File: src/rtl/mr_wb_arb.sv
// Two-master to one-slave pipelined Wishbone arbiter: CYC-granular round-robin grant,
// outstanding-strobe cap and a watchdog that turns a hung slave into an error.
module mr_wb_arb #(
  parameter int unsigned AW        = 30,
  parameter int unsigned DW        = 32,
  parameter int unsigned MAX_OUTST = 4,
  parameter int unsigned TIMEOUT   = 255
) (
  input  logic            clk,
  input  logic            rst,
  // Master 0 (instruction fetch)
  input  logic [AW-1:0]   m0_adr_i,
  input  logic [DW-1:0]   m0_dat_i,
  output logic [DW-1:0]   m0_dat_o,
  input  logic            m0_we_i,
  input  logic            m0_stb_i,
  input  logic            m0_cyc_i,
  input  logic [DW/8-1:0] m0_sel_i,
  output logic            m0_ack_o,
  output logic            m0_err_o,
  output logic            m0_stall_o,
  // Master 1 (load/store)
  input  logic [AW-1:0]   m1_adr_i,
  input  logic [DW-1:0]   m1_dat_i,
  output logic [DW-1:0]   m1_dat_o,
  input  logic            m1_we_i,
  input  logic            m1_stb_i,
  input  logic            m1_cyc_i,
  input  logic [DW/8-1:0] m1_sel_i,
  output logic            m1_ack_o,
  output logic            m1_err_o,
  output logic            m1_stall_o,
  // Slave port
  output logic [AW-1:0]   s_adr_o,
  output logic [DW-1:0]   s_dat_o,
  output logic [DW/8-1:0] s_sel_o,
  output logic            s_we_o,
  output logic            s_stb_o,
  output logic            s_cyc_o,
  input  logic [DW-1:0]   s_dat_i,
  input  logic            s_ack_i,
  input  logic            s_err_i,
  input  logic            s_stall_i,
  output logic [1:0]      owner_o
);

  localparam int unsigned OW = $clog2(MAX_OUTST + 1);
  localparam int unsigned WW = (TIMEOUT > 0) ? $clog2(TIMEOUT + 1) : 1;
  localparam logic [OW-1:0] OutstMax = OW'(MAX_OUTST);
  localparam logic [WW-1:0] WdMax    = WW'(TIMEOUT);

  typedef enum logic [1:0] {StIdle, StOwn0, StOwn1, StFault} state_e;

  state_e         state_q, state_d;
  logic           lg_q, lg_d;
  logic [OW-1:0]  outst_q, outst_d;
  logic [WW-1:0]  wd_q, wd_d;
  logic           flt_new_q, flt_new_d;

  logic own, own_cyc, own_stb, other_cyc, cap_ok, resp, accept, silent, wd_hit;

  // While owning or faulted, lg_q names the master holding the bus.
  assign own       = (state_q == StOwn0) || (state_q == StOwn1);
  assign own_cyc   = lg_q ? m1_cyc_i : m0_cyc_i;
  assign own_stb   = lg_q ? m1_stb_i : m0_stb_i;
  assign other_cyc = lg_q ? m0_cyc_i : m1_cyc_i;
  assign cap_ok    = (outst_q < OutstMax);
  assign resp      = s_ack_i | s_err_i;
  assign accept    = own & own_stb & cap_ok & ~s_stall_i;
  assign silent    = own & own_cyc & (outst_q != '0) & ~resp;
  assign wd_hit    = (TIMEOUT != 0) && silent && ((wd_q + 1'b1) == WdMax);

  assign s_adr_o  = lg_q ? m1_adr_i : m0_adr_i;
  assign s_dat_o  = lg_q ? m1_dat_i : m0_dat_i;
  assign s_sel_o  = lg_q ? m1_sel_i : m0_sel_i;
  assign m0_dat_o = s_dat_i;
  assign m1_dat_o = s_dat_i;

  always_ff @(posedge clk) begin
    if (rst) begin
      state_q   <= StIdle;
      lg_q      <= 1'b1;
      outst_q   <= '0;
      wd_q      <= '0;
      flt_new_q <= 1'b0;
    end else begin
      state_q   <= state_d;
      lg_q      <= lg_d;
      outst_q   <= outst_d;
      wd_q      <= wd_d;
      flt_new_q <= flt_new_d;
    end
  end

  always_comb begin
    state_d = state_q;
    lg_d    = lg_q;
    unique case (state_q)
      StIdle: begin
        if (m0_cyc_i && m1_cyc_i) begin
          state_d = lg_q ? StOwn0 : StOwn1;
          lg_d    = ~lg_q;
        end else if (m0_cyc_i) begin
          state_d = StOwn0;
          lg_d    = 1'b0;
        end else if (m1_cyc_i) begin
          state_d = StOwn1;
          lg_d    = 1'b1;
        end
      end
      StOwn0, StOwn1: begin
        if (!own_cyc) begin
          if (other_cyc) begin
            state_d = lg_q ? StOwn0 : StOwn1;
            lg_d    = ~lg_q;
          end else begin
            state_d = StIdle;
          end
        end else if (wd_hit) begin
          state_d = StFault;
        end
      end
      StFault: begin
        if (!own_cyc) state_d = StIdle;
      end
      default: state_d = StIdle;
    endcase

    // Counters survive only while the same owner keeps CYC; any release or fault aborts them.
    outst_d = '0;
    wd_d    = '0;
    if (own && own_cyc && (state_d == state_q)) begin
      outst_d = outst_q;
      if (accept && !(resp && (outst_q != '0))) begin
        outst_d = outst_q + 1'b1;
      end else if (!accept && resp && (outst_q != '0)) begin
        outst_d = outst_q - 1'b1;
      end
      if (silent) wd_d = wd_q + 1'b1;
    end
    flt_new_d = (state_d == StFault) && (state_q != StFault);
  end

  always_comb begin
    s_cyc_o    = 1'b0;
    s_stb_o    = 1'b0;
    s_we_o     = 1'b0;
    m0_ack_o   = 1'b0;
    m0_err_o   = 1'b0;
    m0_stall_o = 1'b1;
    m1_ack_o   = 1'b0;
    m1_err_o   = 1'b0;
    m1_stall_o = 1'b1;
    owner_o    = 2'b00;
    unique case (state_q)
      StOwn0: begin
        owner_o    = 2'b01;
        s_cyc_o    = m0_cyc_i;
        s_stb_o    = m0_stb_i & cap_ok;
        s_we_o     = m0_we_i;
        m0_stall_o = s_stall_i | (outst_q == OutstMax);
        m0_ack_o   = s_ack_i;
        m0_err_o   = s_err_i;
      end
      StOwn1: begin
        owner_o    = 2'b10;
        s_cyc_o    = m1_cyc_i;
        s_stb_o    = m1_stb_i & cap_ok;
        s_we_o     = m1_we_i;
        m1_stall_o = s_stall_i | (outst_q == OutstMax);
        m1_ack_o   = s_ack_i;
        m1_err_o   = s_err_i;
      end
      StFault: begin
        if (lg_q) m1_err_o = flt_new_q;
        else      m0_err_o = flt_new_q;
      end
      StIdle: ;
      default: ;
    endcase
  end

endmodule

File: config.mk
export PLATFORM = ihp-sg13g2
export DESIGN_NAME = mr_wb_arb
export DESIGN_NICKNAME = d
export VERILOG_FILES = /design/src/rtl/mr_wb_arb.sv
export SDC_FILE = /design/constraint.sdc
export NUM_CORES = 1
export LEC_CHECK = 0
export BUFFER_PORTS_ARGS = -buffer_cell sg13g2_buf_2
export CAP_MARGIN = 0
export CORE_MARGIN = 20
export CORE_UTILIZATION = 37
export CTS_CLUSTER_SIZE = 6
export DETAILED_ROUTE_END_ITERATION = 6
export HOLD_SLACK_MARGIN = 0.05
export MAX_ROUTING_LAYER = Metal4
export PLACE_DENSITY_LB_ADDON = 0.1
export SETUP_SLACK_MARGIN = 0.05
export SYNTH_ARGS = -nofsm -noshare
export SYNTH_HDL_FRONTEND = slang
export SYNTH_SLANG_ARGS = --single-unit
File: constraint.sdc
create_clock -name clk -period 2.2 [get_ports clk]
set_input_delay 0.33 -clock clk [delete_from_list [all_inputs] [get_ports clk]]
set_output_delay 0.33 -clock clk [all_outputs]
set_load 0.03 [all_outputs]
==> results of run 1 <==
[cell usage after synthesis]
cell / number
sg13g2_buf_1: 74
sg13g2_mux2_1: 68
sg13g2_nor2_1: 16
sg13g2_dfrbpq_1: 15
sg13g2_o21ai_1: 9
sg13g2_a21oi_1: 8
sg13g2_a22oi_1: 8
sg13g2_inv_1: 7
sg13g2_nand2_1: 7
sg13g2_nor2b_1: 7
sg13g2_nand3_1: 6
sg13g2_nor3_1: 6
sg13g2_a21o_1: 5
sg13g2_nand4_1: 5
sg13g2_and2_1: 4
sg13g2_nand2b_1: 4
sg13g2_xnor2_1: 4
sg13g2_xor2_1: 4
sg13g2_buf_2: 3
sg13g2_or2_1: 3
sg13g2_nor4_1: 2
sg13g2_a221oi_1: 1
sg13g2_buf_16: 1
sg13g2_nand3b_1: 1
sg13g2_nor2b_2: 1
sg13g2_or2_2: 1
sg13g2_or3_1: 1
sg13g2_tiehi: 1
[layout make-up]
class | instances | area share [%]
Timing Repair Buffer | 235 | 39.7
Clock inverter | 1 | 0.103
Clock buffer | 5 | 1.37
Multi-Input combinational cell | 171 | 42.2
Sequential cell | 15 | 13.9
Inverter | 7 | 0.719
Tie cell | 15 | 2.05
[per-layer routing]
metal   part of all wire (%)  global-route usage (%)  vias to the layer above  routed length (µm)
Metal1                     -                       -                     1220                   -
Metal2                    50                    21.2                     1076                7010
Metal3                    49                    16.4                       39                6890
Metal4                   1.4                   0.361                        0                 194
Metal5                     0                       -                        -                   0
[sequential cells by signal, indices dropped and copies added, names as in the netlist]
register / cells
state_q: 2
outst_q: 3
wd_q: 8
lg_q: 1
flt_new_q: 1
[worst reg2reg max path, stage delays in order, from the launching register on]
cell and delay (ns):
sg13g2_dfrbpq_1 0.25, sg13g2_buf_1 0.14, sg13g2_xor2_1 0.18, sg13g2_nand2_1 0.12, sg13g2_nor2_1 0.10, sg13g2_nand4_1 0.38
sg13g2_a21oi_1 0.13
[cells by family after synthesis]
kind of cell	after synthesis	share of synthesized area [%]
DFF	15	20.3
buffers and inverters	85	17.9
AOI/OAI and AO/OA	31	8.81
and+or+nand+nor	64	15.6
other	1	0.200
xor gates and xnor gates	8	3.21
muxes	68	34.1
[how the worst min path moves through the flow]
stage	start	to	slack, ns	cells after the start
finish	rst	state_q[0]	0.30	2
global route	rst	state_q[0]	0.30	2
CTS	rst	state_q[0]	0.30	2
detailed placement	wd_q[0]	wd_q[0]	0.32	1
global placement	wd_q[0]	wd_q[0]	0.31	1
floorplan	wd_q[0]	wd_q[0]	0.28	1
[where the power goes]
group	switching, mW	internal, mW
Combinational	0.251	0.231
Sequential	0.00371	0.373
Clock	0.0625	0.0844
[through the flow]
stage | hold slack (ns) | instance area, µm²
floorplan | 0.282 | 3720
global placement | 0.310 | 5220
detailed placement | 0.316 | 5220
CTS | 0.299 | 5300
global route | 0.298 | 5300
finish | 0.299 | 5300
==> out/results.md, run 1 <==
| Parameter | Reported | Unit |
| --- | --- | --- |
| Number of library cell types mapped by synthesis | 28 | - |
| Register-to-register path setup slack | 0.77 | ns |
| Setup Fix Bufs, Post-CTS | 0 | - |
| Count of nets after finishing | 625 | - |
| Worst hold-check path type | primary input to register | - |
| Storage element area | 735 | µm² |
| Full die area | 19300 | µm² |
| Final worst slack | 0.652 | ns |
| Final setup violation count | 0 | - |
| Main area contributors after synthesis | sg13g2_mux2_1 34%, sg13g2_dfrbpq_1 20%, sg13g2_buf_1 15% | - |
| Number of remaining DRC errors | 0 | - |
| CTS tree | built | - |
| Path type of the worst setup path | register to output pin | - |
| Max transition margin | 83.3 | % |
| Residual antenna-violating net count after detailed routing | 0 | - |
| Multi-input logic area | 2230 | µm² |
| Crit Reg-Reg Endpoint | wd_q[1] | - |
| Wire length of the first global-routing pass | 19200 | µm |
| Std-Cell Rows | 25 | - |
| Routed vias | 2335 | - |
| Clock root buffer | sg13g2_buf_4 | - |
| Worst-case vdd ir drop | 1840 | µV |
| Post-Syn Area | 3620 | µm² |
| Count of final hold-check violations | 0 | - |
| FF+latch count, synth | 15 | - |
| Logic depth of the worst register-to-register path | 6 | - |
| Worst slack at placement | 0.753 | ns |
| Run status | finished clean | - |
| RSZ-0062 raised after global routing | no | - |
| Total Negative Setup Slacks | 0 | ns |
| Via-per-instance ratio | 5.20 | - |
| Max-slew violation count | 0 | - |
| Min cycle time layout | 1.55 | ns |
| Number of maximum-capacitance constraint violations | 0 | - |
| Hold-fix buffer count after cts | 0 | - |
| Final cell count without fillers | 449 | - |
| Critical path data arrival time | 1.22 | ns |
| Sink count of the clock tree | 15 | - |
| Iter 0 DRT Violations | 106 | - |
| GRT Residual Overflow | 0 | - |
| Final weighted congestion in routability-driven placement | 0.896 | - |
| Max Clock Freq | 646 | MHz |
| Launching point of the worst reg2reg path | state_q[1] | - |
| Placed cells | 443 | - |
| Transition time at the pin with the least slew margin | 0.420 | ns |
| Share of post-route cells with drive strength above 1 | 50.6 | % |
| Most frequent cell on the critical path | sg13g2_buf_1 | - |
| GRT Overall Usage | 13.0 | % |
| Combined buffer and inverter count along the critical path | 3 | - |
| Category of the worst setup path launch point | register | - |
| Total number of yosys warnings | 1 | - |
| Fill cell instance count of the final layout | 530 | - |
| Count of mapped cells out of synthesis | 272 | - |
| Average size of a mapped cell | 13.3 | µm² |
| Final Power | 1.01 | mW |
| First-pass DRT Iterations | 4 | - |
| CTS Buf Count | 5 | - |
| Via count of the first global-routing pass | 2335 | - |
| Crit path launch | lg_q | - |
| Total inserted antenna cells | 0 | - |
| Highest-delay cell along the critical path | sg13g2_buf_1 | - |
| Top library cells by usage in the layout, fill and taps aside | 220 x sg13g2_buf_2, 68 x sg13g2_mux2_1, 16 x sg13g2_nor2_1 | - |
| Die extent in x | 139 | µm |
| Cell type with the largest total area after synthesis | sg13g2_mux2_1 | - |
| Number of tap cells added at floorplan | 0 | - |
| CTS clk-pin slew, worst paths | 0.03 | ns |
| Ordered list of cells on the worst path | buf_1 > buf_1 > mux2_1 > buf_2 | - |
| Worst Setup End Kind | output pin | - |
| Worst-path fanout max | 8 | - |
| Count of cells resized by post-cts repair | 0 | - |
| Clock Tree Buf Depth | 2 | - |
| Most frequent standard cell in the layout excluding fill and tap cells | sg13g2_buf_2 | - |
| Detailed-route wire length per cell | 31.4 | µm |
| Pins over their fanout limit | 0 | - |
| Post-detailed-routing wire length | 14100 | µm |
| Top cell type's share of synthesized area | 34.1 | % |
| Placed wire-length estimate | 12900 | µm |
| Antenna violations before repair | 0 | - |
| WP depth | 4 | - |
| Synthesis-to-layout area growth | 46.2 | % |
| Effective utilization at floorplan | 39.0 | % |
| Core area | 9300 | µm² |
| Top cell family by delay on the critical path | buffers and inverters | - |
| Final cycle utilization of the critical path | 70.4 | % |
| Static leakage | 287 | nW |
| Pin count of the biggest net entering global routing | 9 | - |
| Clock latency reported for the late side of the worst-skew pair | 0.18 | ns |
| Top-Level Pins | 316 | - |
| Floorplan die height | 139 | µm |
| Last element of the critical path | s_adr_o[0] | - |
| CP required | 1.87 | ns |
| Sequential cell area fraction in the yosys report | 20.3 | % |
| Crit path largest cell delay | 0.25 | ns |
| Worst Clk Skew | 0.00244 | ns |
| IO Port Bufs | 219 | - |
| Fin util | 57.0 | % |
| Power per unit of standard cell area | 190 | nW/µm² |
| Number of H-tree branching levels | 2 | - |
(Power assumes the default switching activity.)
==> run 2: changes to the inputs <==
Settings changed: CORE_UTILIZATION 37 to 34.
Clock period 2.2 ns to 1.5 ns, I/O delays scaled along.
==> out/results.md, run 2 (same netlist as run 1, synthesis figures left out) <==
| Parameter | Reported | Unit | Delta |
| --- | --- | --- | --- |
| Number of H-tree branching levels | 2 | - | unchanged |
| Die extent in x | 143 | µm | +3.1% |
| Critical path data arrival time | 1.10 | ns | -0.12 ns |
| Combined buffer and inverter count along the critical path | 3 | - | unchanged |
| Floorplan die height | 143 | µm | +3.1% |
| First-pass DRT Iterations | 6 | - | +2 |
| Wire length of the first global-routing pass | 17600 | µm | -8.5% |
| Via count of the first global-routing pass | 2249 | - | -3.7% |
| Pin count of the biggest net entering global routing | 9 | - | unchanged |
| Top-Level Pins | 316 | - | unchanged |
| Routed vias | 2304 | - | -1.3% |
| Final worst slack | 0.177 | ns | -0.475 ns |
| Full die area | 20500 | µm² | +6.2% |
| Final setup violation count | 0 | - | unchanged |
| Share of post-route cells with drive strength above 1 | 52.2 | % | +1.7 points |
| Logic depth of the worst register-to-register path | 7 | - | +1 |
| Top cell family by delay on the critical path | buffers and inverters | - |  |
| Antenna violations before repair | 0 | - | unchanged |
| CTS Buf Count | 5 | - | unchanged |
| Clock Tree Buf Depth | 2 | - | unchanged |
| Core area | 10100 | µm² | +8.6% |
| Top library cells by usage in the layout, fill and taps aside | 226 x sg13g2_buf_2, 68 x sg13g2_mux2_1, 15 x sg13g2_nor2_1, 15 x sg13g2_dfrbpq_1, 15 x sg13g2_tiehi | - |  |
| Max transition margin | 90.6 | % | +7.3 points |
| Via-per-instance ratio | 5.12 | - | -1.5% |
| Worst-path fanout max | 8 | - | unchanged |
| IO Port Bufs | 219 | - | unchanged |
| Worst Clk Skew | 0.00243 | ns | -0.0000131 ns |
| Register-to-register path setup slack | 0.26 | ns | -0.51 ns |
| Flip-flop count of the largest register after layout | 8 | - | unchanged |
| Synthesis-to-layout area growth | 47.0 | % |  |
| Final cycle utilization of the critical path | 88.2 | % |  |
| CP required | 1.27 | ns | -0.60 ns |
| Pins over their fanout limit | 0 | - | unchanged |
| Hold-fix buffer count after cts | 0 | - | unchanged |
| Count of nets after finishing | 626 | - | +0.16% |
| Number of remaining DRC errors | 0 | - | unchanged |
| Hold Path Origin | rst | - |  |
| Effective utilization at floorplan | 35.9 | % | -3.1 points |
| Final weighted congestion in routability-driven placement | 0.634 | - | -29% |
| Run status | finished clean | - |  |
| Power per unit of standard cell area | 277 | nW/µm² | +46% |
| Max-slew violation count | 0 | - | unchanged |
| Most frequent cell on the critical path | sg13g2_buf_2 | - |  |
| Launching point of the worst reg2reg path | state_q[0] | - |  |
| Worst-case vdd ir drop | 2080 | µV | +13% |
| Worst Setup End Kind | output pin | - |  |
| Count of final hold-check violations | 0 | - | unchanged |
| Detailed-route wire length per cell | 29.8 | µm | -5.0% |
| Std-Cell Rows | 26 | - | +4.0% |
| Most frequent standard cell in the layout excluding fill and tap cells | sg13g2_buf_2 | - |  |
| Fill cell instance count of the final layout | 630 | - | +19% |
| GRT Overall Usage | 11.1 | % | -1.9 points |
| Iter 0 DRT Violations | 72 | - | -32% |
| Ordered list of cells on the worst path | buf_2 > buf_2 > mux2_1 > buf_2 | - |  |
| Worst hold-check path type | primary input to register | - |  |
| Min-Delay Endpoint | state_q[1] | - |  |
| Total Negative Setup Slacks | 0 | ns | unchanged |
| Min cycle time layout | 1.32 | ns |  |
| CTS clk-pin slew, worst paths | 0.04 | ns | about the same |
| Worst slack at placement | 0.153 | ns | -0.600 ns |
| Total inserted antenna cells | 0 | - | unchanged |
| Regs by FF count | wd_q x8, outst_q x3, state_q x2 | - |  |
| Placed wire-length estimate | 12300 | µm | -5.1% |
| Final cell count without fillers | 450 | - | +0.22% |
| Placed cells | 443 | - | unchanged |
| Transition time at the pin with the least slew margin | 0.237 | ns | -0.183 ns |
| Highest-delay cell along the critical path | sg13g2_dfrbpq_1 | - |  |
| GRT Residual Overflow | 0 | - | unchanged |
| Clock root buffer | sg13g2_buf_4 | - |  |
| Path type of the worst setup path | register to output pin | - |  |
| Post-detailed-routing wire length | 13400 | µm | -4.8% |
| Crit Reg-Reg Endpoint | wd_q[3] | - |  |
| Max Clock Freq | 756 | MHz |  |
| Clock latency reported for the late side of the worst-skew pair | 0.18 | ns | about the same |
| Number of tap cells added at floorplan | 0 | - | unchanged |
| Number of maximum-capacitance constraint violations | 0 | - | unchanged |
| RSZ-0062 raised after global routing | no | - |  |
| Sink count of the clock tree | 15 | - | unchanged |
| Residual antenna-violating net count after detailed routing | 0 | - | unchanged |
| Category of the worst setup path launch point | register | - |  |
| CTS tree | built | - |  |
| Crit path largest cell delay | 0.28 | ns | +0.03 ns |
| Cell depth of the worst min-delay path | 2 | - | unchanged |
| Most flops, register | wd_q | - |  |
| Static leakage | 328 | nW | +14% |
==> run 2: cell count changes in the layout (fill, tap and decap cells not counted), sizes merged <==
cell / before / now
buf: 240 / 241
==> run 2: worst max path at each step <==
stage | slack [ns] | startpoint | depth (start not counted) | to
final | 0.18 | lg_q | 4 | s_adr_o[15]
after global routing | 0.06 | state_q[1] | 6 | s_stb_o
after CTS | 0.08 | lg_q | 4 | s_adr_o[19]
after detailed placement | 0.15 | m0_cyc_i | 6 | wd_q[1]
after global placement | 0.18 | m0_cyc_i | 6 | wd_q[1]
after floorplan | 0.27 | state_q[1] | 5 | s_stb_o
==> run 2: final cells by class <==
type / count / area (µm²) / share of cell area [%]
flip-flops and latches: 15 / 735 / 13.8
repair buffers: 236 / 2130 / 40.0
inverters: 7 / 38.1 / 0.715
clock inverters: 1 / 5.44 / 0.102
tie cells: 15 / 109 / 2.04
multi-input cells: 171 / 2240 / 42.0
clock buffers: 5 / 72.6 / 1.36
==> run 2: report_power, final <==
group          internal (mW)  switching, mW  total [mW]
Sequential             0.546        0.00480       0.551
Clock                  0.124         0.0908       0.215
Combinational          0.341          0.367       0.709
==> run 2: routing by layer <==
layer,wire length [µm],track usage [%]
Metal5,0,-
Metal3,6060,12.5
Metal4,172,0.231
Metal2,7180,20.2
==> run 2: repair_timing <==
action                                  4_1_cts  5_1_grt
pin swaps                                     0        1
setup buffers                                 0        1
cloned                                        0        0
endpoints found under the setup margin       23       52
gates resized for setup                       3        4
==> run 2: per-stage QoR <==
stage	power [mW]	utilization (%)	hold WS (ns)	area (µm²)
CTS	1.48	52.5	0.186	5300
global route	1.54	52.8	0.193	5330
detailed placement	1.26	51.7	0.312	5220
global placement	1.26	51.7	0.304	5220
floorplan	1.09	-	0.278	3720
finish	1.47	52.8	0.192	5330
==> run 3: changes to the inputs <==
Settings changed: MAX_ROUTING_LAYER Metal4 to default.
==> out/results.md, run 3 (same netlist as run 1, synthesis figures left out) <==
| Parameter | Reported | Unit | Delta |
| --- | --- | --- | --- |
| Final weighted congestion in routability-driven placement | 0.501 | - | -21% |
| Max Clock Freq | 754 | MHz | -0.28% |
| Std-Cell Rows | 26 | - | unchanged |
| Floorplan die height | 143 | µm | unchanged |
| IO Port Bufs | 219 | - | unchanged |
| Flip-flop count of the largest register after layout | 8 | - | unchanged |
| Most flops, register | wd_q | - |  |
| Critical path data arrival time | 1.10 | ns | about the same |
| Run status | finished clean | - |  |
| Final worst slack | 0.173 | ns | -0.00376 ns |
| Launching point of the worst reg2reg path | state_q[0] | - |  |
| Final cycle utilization of the critical path | 88.4 | % | +0.25 points |
| Storage element area | 735 | µm² | unchanged |
| Worst Clk Skew | 0.00194 | ns | -0.000491 ns |
| RSZ-0062 raised after global routing | no | - |  |
| Share of post-route cells with drive strength above 1 | 52.2 | % | unchanged |
| Worst Setup End Kind | output pin | - |  |
| Crit path launch | lg_q | - |  |
| Final Power | 1.48 | mW | +0.24% |
| Min cycle time layout | 1.33 | ns | +0.00376 ns |
| Full die area | 20500 | µm² | unchanged |
| Final setup violation count | 0 | - | unchanged |
| Max transition margin | 90.5 | % | -0.095 points |
| Top library cells by usage in the layout, fill and taps aside | 226 x sg13g2_buf_2, 68 x sg13g2_mux2_1, 15 x sg13g2_nor2_1, 15 x sg13g2_dfrbpq_1, 15 x sg13g2_tiehi | - |  |
| Worst hold-check path type | primary input to register | - |  |
| Count of nets after finishing | 626 | - | unchanged |
| Worst-path fanout max | 8 | - | unchanged |
| Clock Tree Buf Depth | 2 | - | unchanged |
| Category of the worst setup path launch point | register | - |  |
| Number of maximum-capacitance constraint violations | 0 | - | unchanged |
| Area after detailed placement | 5220 | µm² | unchanged |
| Antenna violations before repair | 0 | - | unchanged |
| Count of final hold-check violations | 0 | - | unchanged |
| Total inserted antenna cells | 0 | - | unchanged |
| Most frequent standard cell in the layout excluding fill and tap cells | sg13g2_buf_2 | - |  |
| Regs by FF count | wd_q x8, outst_q x3, state_q x2 | - |  |
| Top-Level Pins | 316 | - | unchanged |
| Max-slew violation count | 0 | - | unchanged |
| Routed wire length on Metal3 | 6080 | µm | +0.31% |
| Detailed-routing wirelength on Metal2 | 7190 | µm | about the same |
| Fill cell instance count of the final layout | 630 | - | unchanged |
| Placed wire-length estimate | 12300 | µm | unchanged |
| GRT Overall Usage | 8.01 | % | -3.1 points |
| Synthesis-to-layout area growth | 47.0 | % | unchanged |
| Static leakage | 328 | nW | about the same |
| Power per unit of standard cell area | 278 | nW/µm² | +0.24% |
| Clock root buffer | sg13g2_buf_4 | - |  |
| Worst slack at placement | 0.153 | ns | unchanged |
| CTS tree | built | - |  |
| Pin count of the biggest net entering global routing | 9 | - | unchanged |
| Iter 0 DRT Violations | 56 | - | -22% |
| Total Negative Setup Slacks | 0 | ns | unchanged |
| Hold Path Origin | rst | - |  |
| Worst slack on hold paths | 0.189 | ns | -0.00367 ns |
| CTS Buf Count | 5 | - | unchanged |
| Path type of the worst setup path | register to output pin | - |  |
| Via count of the first global-routing pass | 2219 | - | -1.3% |
| CTS clk-pin slew, worst paths | 0.04 | ns | about the same |
| Number of remaining DRC errors | 0 | - | unchanged |
| CP required | 1.27 | ns | about the same |
| Detailed-route wire length per cell | 29.8 | µm | about the same |
| Transition time at the pin with the least slew margin | 0.239 | ns | +0.00238 ns |
| Placed cells | 443 | - | unchanged |
| Number of tap cells added at floorplan | 0 | - | unchanged |
| Wire length of the first global-routing pass | 17600 | µm | +0.32% |
| Multi-input logic area | 2240 | µm² | unchanged |
| Pins over their fanout limit | 0 | - | unchanged |
| Worst-case vdd ir drop | 2080 | µV | +0.34% |
| Residual antenna-violating net count after detailed routing | 0 | - | unchanged |
| Die extent in x | 143 | µm | unchanged |
| GRT Residual Overflow | 0 | - | unchanged |
| Sink count of the clock tree | 15 | - | unchanged |
| Fin util | 52.8 | % | unchanged |
| First-pass DRT Iterations | 4 | - | -2 |
| Routed vias | 2335 | - | +1.3% |
| Number of H-tree branching levels | 2 | - | unchanged |
| Clock latency reported for the late side of the worst-skew pair | 0.18 | ns | about the same |
| Core area | 10100 | µm² | unchanged |
| Effective utilization at floorplan | 35.9 | % | unchanged |
| Routed Metal4 length | 160 | µm | -7.0% |
| Via-per-instance ratio | 5.19 | - | +1.3% |
| Summed area of non-filler cells in the final layout | 5330 | µm² | unchanged |
| Post-detailed-routing wire length | 13400 | µm | about the same |
| Final cell count without fillers | 450 | - | unchanged |
-- run 3: cell counts in the layout (fill, tap and decap cells not counted) --
Identical to the previous run, type by type.
-- run 3: worst max-delay path, cell delays in order, from the launching register on --
cell             delay, ns
sg13g2_dfrbpq_1       0.27
sg13g2_buf_2          0.17
sg13g2_buf_2          0.16
sg13g2_mux2_1         0.19
sg13g2_buf_2          0.12
-- run 3: timing repair --
| action | CTS | global route |
|---|---|---|
| hold endpoints to repair | 0 | 0 |
| pin swaps | 0 | 1 |
| resized for setup | 3 | 4 |
| hold buffers | 0 | 0 |
| cloned | 0 | 0 |
| setup buffers | 0 | 1 |
| setup endpoints to repair | 23 | 52 |
-- run 3: path summary, 6_finish.rpt --
| check | cells past startpoint | slack, ns | endpoint |
|---|---|---|---|
| worst max register to register | 7 | 0.26 | wd_q[3] |
| worst min register to register | 1 | 0.31 | wd_q[0] |
| worst min-delay path | 2 | 0.19 | state_q[1] |
| worst max-delay path | 4 | 0.17 | s_adr_o[15] |
-- run 3: area by class of cell --
cell class | count | area share (%)
flip-flops and latches | 15 | 13.8
repair buffers | 236 | 40.0
inverters | 7 | 0.715
multi-input cells | 171 | 42.0
clock buffers | 5 | 1.36
clock inverters | 1 | 0.102
tie cells | 15 | 2.04
-- run 3: report_power, final --
| group | internal [mW] | switching (mW) |
|---|---|---|
| Clock | 0.124 | 0.0937 |
| Combinational | 0.341 | 0.368 |
| Sequential | 0.546 | 0.00480 |
-- run 3: routing by layer --
| metal | GRT usage (%) | part of all wire, % |
|---|---|---|
| Metal5 | 0 | 0 |
| Metal2 | 20.2 | 54 |
| Metal3 | 12.5 | 45 |
| Metal4 | 0.231 | 1.2 |
